### src/rtl/fofb_tx_arbiter_if.sv
// TLP source stream towards the Tx arbiter: request, active-high framing, and
// the grant/ready/abort returned by the arbiter.
interface fofb_tx_arbiter_if;
    logic        req;
    logic [63:0] td;
    logic [7:0]  trem_n;
    logic        sof;
    logic        eof;
    logic        valid;
    logic        gnt;
    logic        ready;
    logic        abort;

    modport master (
        output req, td, trem_n, sof, eof, valid,
        input  gnt, ready, abort
    );

    modport slave (
        input  req, td, trem_n, sof, eof, valid,
        output gnt, ready, abort
    );
endinterface

### src/rtl/fofb_tx_arbiter.sv
// Packet-granular arbiter sharing the TRN Tx port between the completion engine
// and the FOFB DMA write engine, with credit checks and a DMA starvation guard.
module fofb_tx_arbiter #(
    parameter int unsigned CPL_BURST = 4
) (
    input  logic                trn_clk,
    input  logic                trn_reset,
    input  logic                trn_lnk_up_n,
    input  logic [3:0]          trn_tbuf_av,
    input  logic                trn_tdst_rdy_n,
    input  logic                trn_tdst_dsc_n,
    output logic [63:0]         trn_td,
    output logic [7:0]          trn_trem_n,
    output logic                trn_tsof_n,
    output logic                trn_teof_n,
    output logic                trn_tsrc_rdy_n,
    output logic                trn_tsrc_dsc_n,
    fofb_tx_arbiter_if.slave    cpl_if,
    fofb_tx_arbiter_if.slave    dma_if,
    output logic [15:0]         cpl_pkt_cnt_o,
    output logic [15:0]         dma_pkt_cnt_o,
    output logic [7:0]          dsc_cnt_o
);

    localparam int unsigned BurstW = ($clog2(CPL_BURST + 1) > 3) ? $clog2(CPL_BURST + 1) : 3;
    localparam logic [BurstW-1:0] BurstMax = BurstW'(CPL_BURST);

    typedef enum logic [1:0] {StIdle, StCpl, StDma} state_e;

    state_e              state_q, state_d;
    logic [BurstW-1:0]   burst_q, burst_d;
    logic [15:0]         cpl_cnt_q, cpl_cnt_d;
    logic [15:0]         dma_cnt_q, dma_cnt_d;
    logic [7:0]          dsc_cnt_q, dsc_cnt_d;
    logic                cpl_abort_q, cpl_abort_d;
    logic                dma_abort_q, dma_abort_d;

    logic cpl_ok, dma_ok;
    logic in_cpl, in_dma, granted;
    logic src_valid, src_eof;
    logic xfer, abort, dsc, eof_done;

    // Only posted (bit 1) and completion (bit 2) credits matter here.
    logic unused_tbuf;
    assign unused_tbuf = ^{trn_tbuf_av[3], trn_tbuf_av[0]};

    always_comb begin
        cpl_ok    = cpl_if.req & trn_tbuf_av[2];
        dma_ok    = dma_if.req & trn_tbuf_av[1];
        in_cpl    = (state_q == StCpl);
        in_dma    = (state_q == StDma);
        granted   = in_cpl | in_dma;
        src_valid = in_cpl ? cpl_if.valid : dma_if.valid;
        src_eof   = in_cpl ? cpl_if.eof : dma_if.eof;
        xfer      = granted & src_valid & ~trn_tdst_rdy_n;
        // Link-down aborts like a discontinue but is not counted as one.
        abort     = granted & (trn_lnk_up_n | ~trn_tdst_dsc_n);
        dsc       = granted & ~trn_tdst_dsc_n & ~trn_lnk_up_n;
        eof_done  = xfer & src_eof & ~abort;
    end

    always_comb begin
        state_d     = state_q;
        burst_d     = burst_q;
        cpl_cnt_d   = cpl_cnt_q;
        dma_cnt_d   = dma_cnt_q;
        dsc_cnt_d   = dsc_cnt_q;
        cpl_abort_d = in_cpl & abort;
        dma_abort_d = in_dma & abort;

        case (state_q)
            StIdle: begin
                if (!trn_lnk_up_n) begin
                    if (dma_ok && (burst_q == BurstMax)) begin
                        state_d = StDma;
                        burst_d = '0;
                    end else if (cpl_ok) begin
                        state_d = StCpl;
                        if (dma_if.req) begin
                            burst_d = (burst_q == BurstMax) ? burst_q : burst_q + 1'b1;
                        end else begin
                            burst_d = '0;
                        end
                    end else if (dma_ok) begin
                        state_d = StDma;
                        burst_d = '0;
                    end
                end
            end
            StCpl, StDma: begin
                if (abort || eof_done) begin
                    state_d = StIdle;
                end
            end
            default: state_d = StIdle;
        endcase

        if (in_cpl && eof_done) begin
            cpl_cnt_d = cpl_cnt_q + 16'd1;
        end
        if (in_dma && eof_done) begin
            dma_cnt_d = dma_cnt_q + 16'd1;
        end
        if (dsc && (dsc_cnt_q != 8'hFF)) begin
            dsc_cnt_d = dsc_cnt_q + 8'd1;
        end
    end

    always_ff @(posedge trn_clk or posedge trn_reset) begin
        if (trn_reset) begin
            state_q     <= StIdle;
            burst_q     <= '0;
            cpl_cnt_q   <= '0;
            dma_cnt_q   <= '0;
            dsc_cnt_q   <= '0;
            cpl_abort_q <= 1'b0;
            dma_abort_q <= 1'b0;
        end else begin
            state_q     <= state_d;
            burst_q     <= burst_d;
            cpl_cnt_q   <= cpl_cnt_d;
            dma_cnt_q   <= dma_cnt_d;
            dsc_cnt_q   <= dsc_cnt_d;
            cpl_abort_q <= cpl_abort_d;
            dma_abort_q <= dma_abort_d;
        end
    end

    always_comb begin
        trn_td         = '0;
        trn_trem_n     = 8'h00;
        trn_tsof_n     = 1'b1;
        trn_teof_n     = 1'b1;
        trn_tsrc_rdy_n = 1'b1;
        trn_tsrc_dsc_n = 1'b1;
        if (in_cpl) begin
            trn_td         = cpl_if.td;
            trn_trem_n     = cpl_if.trem_n;
            trn_tsof_n     = ~cpl_if.sof;
            trn_teof_n     = ~cpl_if.eof;
            trn_tsrc_rdy_n = ~cpl_if.valid;
        end else if (in_dma) begin
            trn_td         = dma_if.td;
            trn_trem_n     = dma_if.trem_n;
            trn_tsof_n     = ~dma_if.sof;
            trn_teof_n     = ~dma_if.eof;
            trn_tsrc_rdy_n = ~dma_if.valid;
        end
    end

    assign cpl_if.gnt    = in_cpl;
    assign cpl_if.ready  = in_cpl & ~trn_tdst_rdy_n;
    assign cpl_if.abort  = cpl_abort_q;
    assign dma_if.gnt    = in_dma;
    assign dma_if.ready  = in_dma & ~trn_tdst_rdy_n;
    assign dma_if.abort  = dma_abort_q;

    assign cpl_pkt_cnt_o = cpl_cnt_q;
    assign dma_pkt_cnt_o = dma_cnt_q;
    assign dsc_cnt_o     = dsc_cnt_q;

endmodule

### src/flat_wrapper.sv
// flat-port wrapper written by rule: the top's interface ports become plain ports
module fofb_tx_arbiter_flat 
#(
    parameter int unsigned CPL_BURST = 4
)
  (trn_clk, trn_reset, trn_lnk_up_n, trn_tbuf_av, trn_tdst_rdy_n, trn_tdst_dsc_n, trn_td, trn_trem_n, trn_tsof_n, trn_teof_n, trn_tsrc_rdy_n, trn_tsrc_dsc_n, cpl_pkt_cnt_o, dma_pkt_cnt_o, dsc_cnt_o, cpl_if_req, cpl_if_td, cpl_if_trem_n, cpl_if_sof, cpl_if_eof, cpl_if_valid, cpl_if_gnt, cpl_if_ready, cpl_if_abort, dma_if_req, dma_if_td, dma_if_trem_n, dma_if_sof, dma_if_eof, dma_if_valid, dma_if_gnt, dma_if_ready, dma_if_abort);
  fofb_tx_arbiter_if cpl_if_i ();
  fofb_tx_arbiter_if dma_if_i ();
  input  logic trn_clk;
  input  logic trn_reset;
  input  logic trn_lnk_up_n;
  input  logic [3:0] trn_tbuf_av;
  input  logic trn_tdst_rdy_n;
  input  logic trn_tdst_dsc_n;
  output logic [63:0] trn_td;
  output logic [7:0] trn_trem_n;
  output logic trn_tsof_n;
  output logic trn_teof_n;
  output logic trn_tsrc_rdy_n;
  output logic trn_tsrc_dsc_n;
  output logic [15:0] cpl_pkt_cnt_o;
  output logic [15:0] dma_pkt_cnt_o;
  output logic [7:0] dsc_cnt_o;
  input wire logic [$bits(cpl_if_i.req)-1:0] cpl_if_req;
  input wire logic [$bits(cpl_if_i.td)-1:0] cpl_if_td;
  input wire logic [$bits(cpl_if_i.trem_n)-1:0] cpl_if_trem_n;
  input wire logic [$bits(cpl_if_i.sof)-1:0] cpl_if_sof;
  input wire logic [$bits(cpl_if_i.eof)-1:0] cpl_if_eof;
  input wire logic [$bits(cpl_if_i.valid)-1:0] cpl_if_valid;
  output wire logic [$bits(cpl_if_i.gnt)-1:0] cpl_if_gnt;
  output wire logic [$bits(cpl_if_i.ready)-1:0] cpl_if_ready;
  output wire logic [$bits(cpl_if_i.abort)-1:0] cpl_if_abort;
  input wire logic [$bits(dma_if_i.req)-1:0] dma_if_req;
  input wire logic [$bits(dma_if_i.td)-1:0] dma_if_td;
  input wire logic [$bits(dma_if_i.trem_n)-1:0] dma_if_trem_n;
  input wire logic [$bits(dma_if_i.sof)-1:0] dma_if_sof;
  input wire logic [$bits(dma_if_i.eof)-1:0] dma_if_eof;
  input wire logic [$bits(dma_if_i.valid)-1:0] dma_if_valid;
  output wire logic [$bits(dma_if_i.gnt)-1:0] dma_if_gnt;
  output wire logic [$bits(dma_if_i.ready)-1:0] dma_if_ready;
  output wire logic [$bits(dma_if_i.abort)-1:0] dma_if_abort;
  assign cpl_if_i.req = cpl_if_req;
  assign cpl_if_i.td = cpl_if_td;
  assign cpl_if_i.trem_n = cpl_if_trem_n;
  assign cpl_if_i.sof = cpl_if_sof;
  assign cpl_if_i.eof = cpl_if_eof;
  assign cpl_if_i.valid = cpl_if_valid;
  assign cpl_if_gnt = cpl_if_i.gnt;
  assign cpl_if_ready = cpl_if_i.ready;
  assign cpl_if_abort = cpl_if_i.abort;
  assign dma_if_i.req = dma_if_req;
  assign dma_if_i.td = dma_if_td;
  assign dma_if_i.trem_n = dma_if_trem_n;
  assign dma_if_i.sof = dma_if_sof;
  assign dma_if_i.eof = dma_if_eof;
  assign dma_if_i.valid = dma_if_valid;
  assign dma_if_gnt = dma_if_i.gnt;
  assign dma_if_ready = dma_if_i.ready;
  assign dma_if_abort = dma_if_i.abort;
  fofb_tx_arbiter #(.CPL_BURST(CPL_BURST)) u_core (.trn_clk(trn_clk), .trn_reset(trn_reset), .trn_lnk_up_n(trn_lnk_up_n), .trn_tbuf_av(trn_tbuf_av), .trn_tdst_rdy_n(trn_tdst_rdy_n), .trn_tdst_dsc_n(trn_tdst_dsc_n), .trn_td(trn_td), .trn_trem_n(trn_trem_n), .trn_tsof_n(trn_tsof_n), .trn_teof_n(trn_teof_n), .trn_tsrc_rdy_n(trn_tsrc_rdy_n), .trn_tsrc_dsc_n(trn_tsrc_dsc_n), .cpl_if(cpl_if_i), .dma_if(dma_if_i), .cpl_pkt_cnt_o(cpl_pkt_cnt_o), .dma_pkt_cnt_o(dma_pkt_cnt_o), .dsc_cnt_o(dsc_cnt_o));
endmodule
### config.mk
export PLATFORM = asap7
export DESIGN_NAME = fofb_tx_arbiter_flat
export DESIGN_NICKNAME = d
export VERILOG_FILES = /design/src/rtl/fofb_tx_arbiter_if.sv /design/src/rtl/fofb_tx_arbiter.sv /design/src/flat_wrapper.sv
export SDC_FILE = /design/constraint.sdc
export NUM_CORES = 1
export LEC_CHECK = 0
export ABC_AREA = 1
export BUFFER_PORTS_ARGS = -buffer_cell BUFx2_ASAP7_75t_R
export CORE_MARGIN = 1
export CORE_UTILIZATION = 45
export CORNER = TC
export CTS_CLUSTER_DIAMETER = 10
export DETAILED_ROUTE_END_ITERATION = 16
export GPL_TIMING_DRIVEN = 0
export PLACE_DENSITY = 0.91
export SYNTH_ARGS = -nofsm -noshare
export SYNTH_HDL_FRONTEND = slang
export SYNTH_SLANG_ARGS = --single-unit
### constraint.sdc
# times in ps, capacitances in fF
create_clock -name trn_clk -period 430 [get_ports trn_clk]
set_clock_uncertainty 10 [all_clocks]
set_input_delay 0 -clock trn_clk [delete_from_list [all_inputs] [get_ports trn_clk]]
set_output_delay 0 -clock trn_clk [all_outputs]
set_load 2 [all_outputs]
==> flow_summary.json, run 1 <==
{
  "die_w_um": 13.2,
  "drive_above_1_share_pct": 50.5,
  "grt_pass1_wl_um": 2790,
  "grt_max_degree": 26,
  "grt_busiest_layer": "M2",
  "track_usage_pct": 12.2,
  "synth_seq_cells": 47,
  "first_iter_violations": 130,
  "synth.yosys.seq_area_share_pct": 31.4,
  "cp_common_cell": "BUFx2",
  "h-tree-depth": 2,
  "reg2reg_depth": 8,
  "portBuffers": 279,
  "drv_cap": 0,
  "cts-root-buf": "BUFx4",
  "synthCells": 415,
  "start_util_pct": 45.9,
  "cts_made_buffers": 5,
  "die_h_um": 13.2,
  "m2_usage_pct": 25.2,
  "diodes": 0,
  "clockBufferDepth": 2,
  "whs_ps": 1.73,
  "grt_pass1_vias": 5390,
  "setup_violations": 0,
  "yosysUniqueCellTypes": 28,
  "endpoint": "trn_td[47]",
  "die-area_um2": 175,
  "fin_tns_setup_ps": 0,
  "avgRoutedWirePerCell_um": 2.13,
  "tightest_slew_ps": 97.6,
  "hold_buffers": 17,
  "r2r_start": "u_core.state_q[0]$_DFFE_PP0P_",
  "core_area_um2": 124,
  "overflow": 0,
  "path_buf_inv": 4,
  "hold_viol": 0,
  "cts_tree": "done",
  "slowest_delay_ps": 90,
  "vias": 5580,
  "drtAntennaViolNets": 0,
  "route.detailed.drc": 0,
  "dp_hpwl_um": 1540,
  "power_density_nw_per_um2": 4140,
  "clk_latency_ps": 58,
  "place.gp.congestion": 0.615,
  "pin_count": 283,
  "r2r_slack_ps": 92,
  "synthToLayoutAreaGrowth_pct": 47.5,
  "synth_area_um2": 56.8,
  "num_rows": 41,
  "r2r-end": "u_core.dma_pkt_cnt_o[3]$_DFFE_PP0P_",
  "ctsResizeCount": 0,
  "rsz0062_at_grt": "no",
  "critPathSlowestCell": "DFFASRHQNx1",
  "crit_chain": "INVx3 -> NOR2x1 -> BUFx2 -> BUFx2 -> AO22x1 -> BUFx2",
  "cts.clk_slew.worst_paths_ps": 28,
  "startpoint": "u_core.state_q[0]$_DFFE_PP0P_",
  "slew_viol_final": 0,
  "cp.arrival_ps": 331,
  "status": "completed",
  "p_leak_nw": 71.1,
  "gr-usage-m4_pct": 4.95,
  "critPathKind": "reg2out",
  "cp-end-kind": "primary output",
  "crit_path_start_kind": "flop",
  "hold_path.class": "in2async",
  "drt-total-wl_um": 1810,
  "yosys_warnings": 1,
  "timing.fmax_mhz": 2930,
  "required_ps": 420,
  "ir_drop_uv": 2090,
  "slew_headroom_pct": 69.5,
  "postSynthAreaPerCell_um2": 0.137,
  "viasPerCell": 6.59,
  "m3_usage_pct": 23.8,
  "first_pass_iters": 4,
  "cts_setup_buffers": 0,
  "cts.sink_count": 47,
  "final_nets": 927,
  "finalCritPeriodShare_pct": 79.2,
  "crit_fanout": 10,
  "period_needed_ps": 341,
  "cp_top_family": "buffers and inverters",
  "path_depth": 6
}
[worst min path at each step]
stage,start,to,slack [ps],depth (start not counted)
floorplan,cpl_if_sof,trn_tsof_n,0.1,1
global placement,trn_lnk_up_n,u_core.state_q[0]$_DFFE_PP0P_,34,4
detailed placement,trn_reset,u_core.dsc_cnt_o[0]$_DFFE_PP0P_,20,2
CTS,trn_reset,u_core.dsc_cnt_o[1]$_DFFE_PP0P_,0.3,6
global route,trn_reset,u_core.dsc_cnt_o[1]$_DFFE_PP0P_,1,6
finish,trn_reset,u_core.dsc_cnt_o[1]$_DFFE_PP0P_,2,6
[final cells by class]
class,instances,area [um^2]
plain buffers,24,1.92
clock buffers,5,0.510
clock inverters,1,0.0875
fillers,634,40.0
inverters,57,2.62
multi-input cells,286,34.4
flip-flops and latches,47,17.8
well taps,82,2.39
tie cells,48,2.10
repair buffers,297,21.9
[stage by stage]
step	area, um^2	cells	setup slack, ps	util (%)	power [W]
after global routing	83.7	847	76.2	67.7	0.000359
after global placement	81.6	823	97.2	65.9	0.000279
after detailed placement	81.9	824	93.2	66.2	0.000283
after CTS	83.7	847	88.5	67.7	0.000348
final	83.7	847	89.2	67.7	0.000347
after floorplan	58.8	462	119	-	0.000210
[logic make-up (layout without fill, tap and decap cells)]
family	Yosys count	after routing	share of synthesized area, %
buffers and inverters	81	384	7.99
DFF	47	47	31.4
xor gates and xnor gates	38	38	10.7
AOI/OAI and AO/OA	153	153	33.3
other	1	48	0.0770
and+or+nand+nor	95	95	16.6
[worst register-to-register path, stage delays in order, from the launching register on]
cell and delay (ps):
DFFASRHQNx1 90, INVx3 25, NAND2x2 30, NAND2x1 35, AOI21x1 22, NAND2x2 28, BUFx2 50, OAI21x1 21
OAI21x1 11
[flip-flops by register name, summed over array words and instances (netlist names)]
signal	count
u_core.cpl_pkt_cnt_o	16
u_core.dma_pkt_cnt_o	16
u_core.dsc_cnt_o	8
u_core.burst_q	3
u_core.state_q	2
u_core.cpl_if.abort	1
u_core.dma_if.abort	1
[power breakdown]
part,internal [W],switching (W)
sequential,0.0000908,0.00000910
clock,0.0000225,0.0000416
combinational,0.0000898,0.0000929
total,0.000203,0.000144
[layer usage]
metal / vias to the layer above / share of wire, % / wire length (um)
M7: - / 0 / 0
M2: 2849 / 30 / 545
M3: 491 / 45 / 819
M5: 0 / 9.3 / 168
M1: 2072 / - / -
M4: 168 / 15 / 272
M6: 0 / 0 / 0
[Yosys cell counts]
| cell | count | area, um^2 |
|---|---|---|
| AO22x1 | 72 | 9.45 |
| OAI21x1 | 71 | 8.28 |
| INVx1 | 52 | 2.27 |
| DFFASRHQNx1 | 47 | 17.8 |
| XOR2x2 | 36 | 5.77 |
| NAND2x1 | 35 | 3.06 |
| NOR2x1 | 23 | 2.01 |
| BUFx2 | 20 | 1.46 |
| AND2x2 | 7 | 0.612 |
| AND3x1 | 5 | 0.437 |
| NOR3x1 | 5 | 0.802 |
| NOR2x2 | 4 | 0.583 |
| OR4x1 | 4 | 0.408 |
| AND4x1 | 3 | 0.306 |
| AO21x1 | 3 | 0.262 |
| AOI21x1 | 3 | 0.350 |
| INVx3 | 3 | 0.219 |
| NAND2x2 | 3 | 0.437 |
| NAND3x1 | 3 | 0.481 |
| OR3x1 | 3 | 0.262 |
| AOI22x1 | 2 | 0.292 |
| BUFx3 | 2 | 0.175 |
| BUFx6f | 2 | 0.292 |
| INVx2 | 2 | 0.117 |
| XNOR2x2 | 2 | 0.321 |
| OA21x2 | 1 | 0.102 |
| OAI22x1 | 1 | 0.146 |
| TIEHIx1 | 1 | 0.0437 |
[placed cells by master (no fill, tap or decap), types with 5 or more instances in the layout]
cell type / count
AND2x2: 7
AND3x1: 5
AO22x1: 72
BUFx2: 316
BUFx4: 5
DFFASRHQNx1: 47
INVx1: 51
NAND2x1: 35
NOR2x1: 23
NOR3x1: 5
OAI21x1: 71
TIEHIx1: 48
XOR2x2: 36
No activity file was read; power rests on OpenSTA's default activity.
==> inputs of run 2 (changes only) <==
clock period = 315 ps   (was 430 ps; I/O delays follow)
==> flow_summary.json, run 2 (synthesized netlist as in run 1, its figures left out) <==
{
  "pin_count": 283,
  "crit_fanout": 10,
  "cp_top_family": "buffers and inverters",
  "critPathKind": "reg2out",
  "final_nets": 933,
  "cts.clk_slew.worst_paths_ps": 28,
  "timing.fmax_mhz": 3320,
  "clk_latency_ps": 58,
  "drtAntennaViolNets": 0,
  "crit_path_start_kind": "flop",
  "r2r_slack_ps": 16,
  "cp-end-kind": "primary output",
  "tightest_slew_ps": 97.4,
  "setup_ws_ps": 13.7,
  "status": "completed",
  "power_density_nw_per_um2": 5680,
  "whs_ps": 0.472,
  "die_w_um": 13.2,
  "overflow": 0,
  "drv_cap": 0,
  "fin_tns_setup_ps": 0,
  "wl_m3_um": 826,
  "cts_made_buffers": 5,
  "viasPerCell": 6.53,
  "synthToLayoutAreaGrowth_pct": 48.9,
  "core_area_um2": 124,
  "hold_path.class": "in2async",
  "final_common_cell": "BUFx2",
  "cts.sink_count": 47,
  "drt-total-wl_um": 1820,
  "fin_util_pct": 68.3,
  "cts_tree": "done",
  "ir_drop_uv": 2880,
  "num_rows": 41,
  "place.gp.congestion": 0.615,
  "required_ps": 305,
  "route.detailed.drc": 0,
  "setup_violations": 0,
  "hold_viol": 0,
  "place_ws_ps": -21.8,
  "nFillCells": 635,
  "crit_chain": "BUFx6f -> INVx3 -> NOR2x2 -> BUFx6f -> BUFx2 -> AO22x1 -> BUFx2",
  "avgRoutedWirePerCell_um": 2.13,
  "drive_above_1_share_pct": 51.1,
  "dr_wl_m4_um": 266,
  "cts-root-buf": "BUFx4",
  "portBuffers": 279,
  "track_usage_pct": 12.2,
  "die-area_um2": 175,
  "p_leak_nw": 72.7,
  "first_pass_iters": 4,
  "critPathSlowestCell": "DFFASRHQNx1",
  "grt_max_degree": 26,
  "slowest_delay_ps": 64,
  "rsz0062_at_grt": "no",
  "wl_m2_um": 555,
  "dp_hpwl_um": 1540,
  "cp.arrival_ps": 291,
  "final_cell_mix": "BUFx2 (313), AO22x1 (72), OAI21x1 (71), INVx1 (51), TIEHIx1 (48)",
  "grt_pass1_vias": 5402,
  "finalPower_w": 0.000480,
  "finalCritPeriodShare_pct": 95.6,
  "slew_headroom_pct": 69.6,
  "diodes": 0,
  "vias": 5574,
  "grt_pass1_wl_um": 2790,
  "slew_viol_final": 0,
  "path_buf_inv": 5,
  "start_util_pct": 45.9,
  "first_iter_violations": 119,
  "die_h_um": 13.2,
  "clockBufferDepth": 2,
  "h-tree-depth": 2,
  "period_needed_ps": 301
}
==> run 2: cell count changes in the layout (fill, tap and decap cells not counted), sizes merged <==
cell,delta
BUF,+6
==> run 2: worst register-to-register path: stages, from the launching register on <==
cell         delay (ps)
DFFASRHQNx1          67
INVx2                20
NAND2x2              37
NAND2x2              21
AND3x1               29
INVx2                29
NOR2x2               29
XOR2x2               40
==> run 2: final timing paths <==
| check | start | to | cells after the start |
|---|---|---|---|
| worst max-delay path | u_core.state_q[0]$_DFFE_PP0P_ | trn_td[47] | 7 |
| worst min-delay path | trn_reset | u_core.dsc_cnt_o[1]$_DFFE_PP0P_ | 6 |
| worst max register to register | u_core.state_q[1]$_DFFE_PP0P_ | u_core.dsc_cnt_o[0]$_DFFE_PP0P_ | 7 |
| worst min register to register | u_core.dsc_cnt_o[7]$_DFFE_PP0P_ | u_core.dsc_cnt_o[7]$_DFFE_PP0P_ | 1 |
| max in group asynchronous | trn_reset | u_core.dma_if.abort$_DFF_PP0_ | 6 |
| min in group trn_clk | trn_tbuf_av[2] | u_core.state_q[1]$_DFFE_PP0P_ | 6 |
==> run 2: cell type report <==
cell class | instances | area [um^2] | area share [%]
sequential | 47 | 17.8 | 21.1
clock inverter | 1 | 0.0875 | 0.103
buffer | 24 | 2.03 | 2.40
tap | 82 | 2.39 | 2.83
inverter | 57 | 2.62 | 3.10
timing repair buffer | 303 | 22.5 | 26.6
clock buffer | 5 | 0.510 | 0.604
multi-input combinational | 286 | 34.5 | 40.8
tie | 48 | 2.10 | 2.48
==> run 2: per-layer routing <==
layer	vias to the layer above	GRT usage, %	share of wire [%]
M3	479	23.9	45
M1	2084	-	-
M6	0	0	0
M7	-	0	0
M2	2845	25.2	31
M4	166	4.95	15
M5	0	6.25	9.3
==> run 2: what timing repair did <==
action	CTS	global route
resized for setup	2	4
setup buffers	2	4
pin swaps	0	1
endpoints found under the hold margin	30	0
endpoints found under the setup margin	86	84
hold buffers	17	0
==> run 2: stage by stage <==
stage               std cells  instance area (um^2)
floorplan                 462                  58.8
global placement          823                  81.6
detailed placement        824                  81.9
CTS                       849                  84.0
global route              853                  84.5
finish                    853                  84.5
==> run 2: power breakdown <==
part / switching [W] / internal, W
logic: 0.000130 / 0.000127
clock network: 0.0000568 / 0.0000307
registers: 0.0000111 / 0.000124
total: 0.000198 / 0.000282
==> inputs of run 3 (changes only) <==
CORE_ASPECT_RATIO = 1.25   (was default)
==> flow_summary.json, run 3 (synthesized netlist as in run 1, its figures left out) <==
{
  "ir_drop_uv": 2540,
  "die_h_um": 14.6,
  "reg2reg_depth": 9,
  "cp-end-kind": "flop",
  "r2r_start": "u_core.state_q[1]$_DFFE_PP0P_",
  "start_util_pct": 45.8,
  "power.share.switching_pct": 40.6,
  "wl_m2_um": 590,
  "crit_path_start_kind": "flop",
  "status": "completed",
  "required_ps": 347,
  "critPathKind": "reg2reg",
  "finalCritPeriodShare_pct": 96.9,
  "vias": 5706,
  "grt_pass1_wl_um": 2920,
  "r2r_slack_ps": 10,
  "cts_tree": "done",
  "final_cell_mix": "BUFx2 (310), AO22x1 (72), OAI21x1 (71), INVx1 (51), TIEHIx1 (48)",
  "p_comb_share_pct": 52.2,
  "pin_count": 283,
  "nFillCells": 592,
  "dr_wl_m4_um": 297,
  "grt_max_degree": 32,
  "cts.sink_count": 47,
  "place.gp.congestion": 0.613,
  "synthToLayoutAreaGrowth_pct": 50.9,
  "drtAntennaViolNets": 0,
  "p_switching_w": 0.000205,
  "power_frac_seq_pct": 26.7,
  "drt-total-wl_um": 1960,
  "design_area_um2": 85.7,
  "slew_viol_final": 0,
  "die_w_um": 12.0,
  "route.detailed.drc": 0,
  "whs_ps": 2.83,
  "viasPerCell": 6.54,
  "track_usage_pct": 13.1,
  "slew_headroom_pct": 70.3,
  "tightest_slew_ps": 95.1,
  "timing.fmax_mhz": 3280,
  "avgRoutedWirePerCell_um": 2.25,
  "first_iter_violations": 75,
  "power_density_nw_per_um2": 5900,
  "drv_cap": 0,
  "r2r-end": "u_core.cpl_pkt_cnt_o[6]$_DFFE_PP0P_",
  "final_nets": 940,
  "hold_path.class": "in2async",
  "cts.clk_slew.worst_paths_ps": 28,
  "portBuffers": 279,
  "clk_latency_ps": 59,
  "hold_viol": 0,
  "setup_violations": 0,
  "period_needed_ps": 305,
  "num_rows": 46,
  "overflow": 0,
  "die-area_um2": 175,
  "diodes": 0,
  "wl_m3_um": 926,
  "pwr-share-clk_pct": 21.1,
  "drive_above_1_share_pct": 51.5,
  "dp_hpwl_um": 1660,
  "first_pass_iters": 3,
  "h-tree-depth": 2,
  "cp.arrival_ps": 337,
  "clockBufferDepth": 2,
  "crit_fanout": 10,
  "power.internal_w": 0.000300,
  "p_leak_nw": 74.2,
  "placed_area_um2": 82.2,
  "core_area_um2": 124,
  "cts_made_buffers": 5,
  "highest_layer": "M5",
  "final_common_cell": "BUFx2",
  "cts-root-buf": "BUFx4",
  "grt_pass1_vias": 5437
}
-- run 3: changes by cell type in the layout (fill, tap and decap cells not counted) --
cell / change
NAND2x2: -1
INVx3: +1
BUFx6f: -1
BUFx3: +11
INVx4: -1
BUFx10: +1
INVx5: +1
BUFx2: -3
NAND2x1: +1
-- run 3: what timing repair did --
item / CTS / global route
hold buffers: 17 / 0
pin swaps: 2 / 1
setup endpoints to repair: 87 / 75
setup buffers: 5 / 8
hold endpoints to repair: 55 / 0
gates resized for setup: 2 / 5
-- run 3: metrics by stage --
step	utilization (%)	total power (W)	worst slack, ps	setup TNS, ps	instances
3_3_place_gp	66.0	0.000382	-16.2	-305	833
3_5_place_dp	66.2	0.000388	-21.8	-477	834
4_1_cts	68.4	0.000499	2.25	0	864
6_report	69.0	0.000505	9.74	0	872
2_1_floorplan	-	0.000286	4.24	0	462
5_1_grt	69.0	0.000522	-1.10	-1.75	872
-- run 3: metal layers --
layer / up-vias / track usage, %
M7: - / 0
M6: 0 / 0
M5: 0 / 5.02
M4: 138 / 5.64
M3: 531 / 27.0
M2: 2937 / 26.0
M1: 2100 / -
-- run 3: area by class of cell --
type                            instances  area (um^2)  area share (%)
Clock inverter                          2        0.175           0.204
Inverter                               57         2.62            3.06
Tap cell                               92         2.68            3.13
Tie cell                               48         2.10            2.45
Clock buffer                            6        0.714           0.834
Timing Repair Buffer                  310         23.1            27.0
Multi-Input combinational cell        286         34.4            40.2
Buffer                                 24         2.01            2.35
Sequential cell                        47         17.8            20.8
-- run 3: power groups by stage --
stage | combinational, W | clock (W) | sequential (W)
floorplan | 0.000147 | 0 | 0.000139
global placement | 0.000243 | 0 | 0.000139
detailed placement | 0.000248 | 0 | 0.000140
CTS | 0.000257 | 0.000107 | 0.000135
global route | 0.000274 | 0.000112 | 0.000136
finish | 0.000263 | 0.000107 | 0.000135
-- run 3: worst max-delay path: stages (launching register included) --
cell and delay [ps]:
DFFASRHQNx1 74, BUFx3 29, NAND2x2 27, NAND2x1 21, AOI21x1 20, NAND2x2 23, NOR2x2 20, INVx3 17
BUFx6f 28, OAI21x1 14
-- run 3: worst max-delay path by stage --
stage                                        from  slack [ps]                             endpoint
finish              u_core.state_q[1]$_DFFE_PP0P_          10  u_core.cpl_pkt_cnt_o[6]$_DFFE_PP0P_
global route        u_core.state_q[1]$_DFFE_PP0P_          -1  u_core.cpl_pkt_cnt_o[6]$_DFFE_PP0P_
CTS                 u_core.state_q[0]$_DFFE_PP0P_           2                           trn_td[60]
detailed placement  u_core.state_q[0]$_DFFE_PP0P_         -22  u_core.dma_pkt_cnt_o[2]$_DFFE_PP0P_
global placement    u_core.state_q[0]$_DFFE_PP0P_         -16  u_core.dma_pkt_cnt_o[8]$_DFFE_PP0P_
floorplan           u_core.state_q[0]$_DFFE_PP0P_           4  u_core.dma_pkt_cnt_o[8]$_DFFE_PP0P_
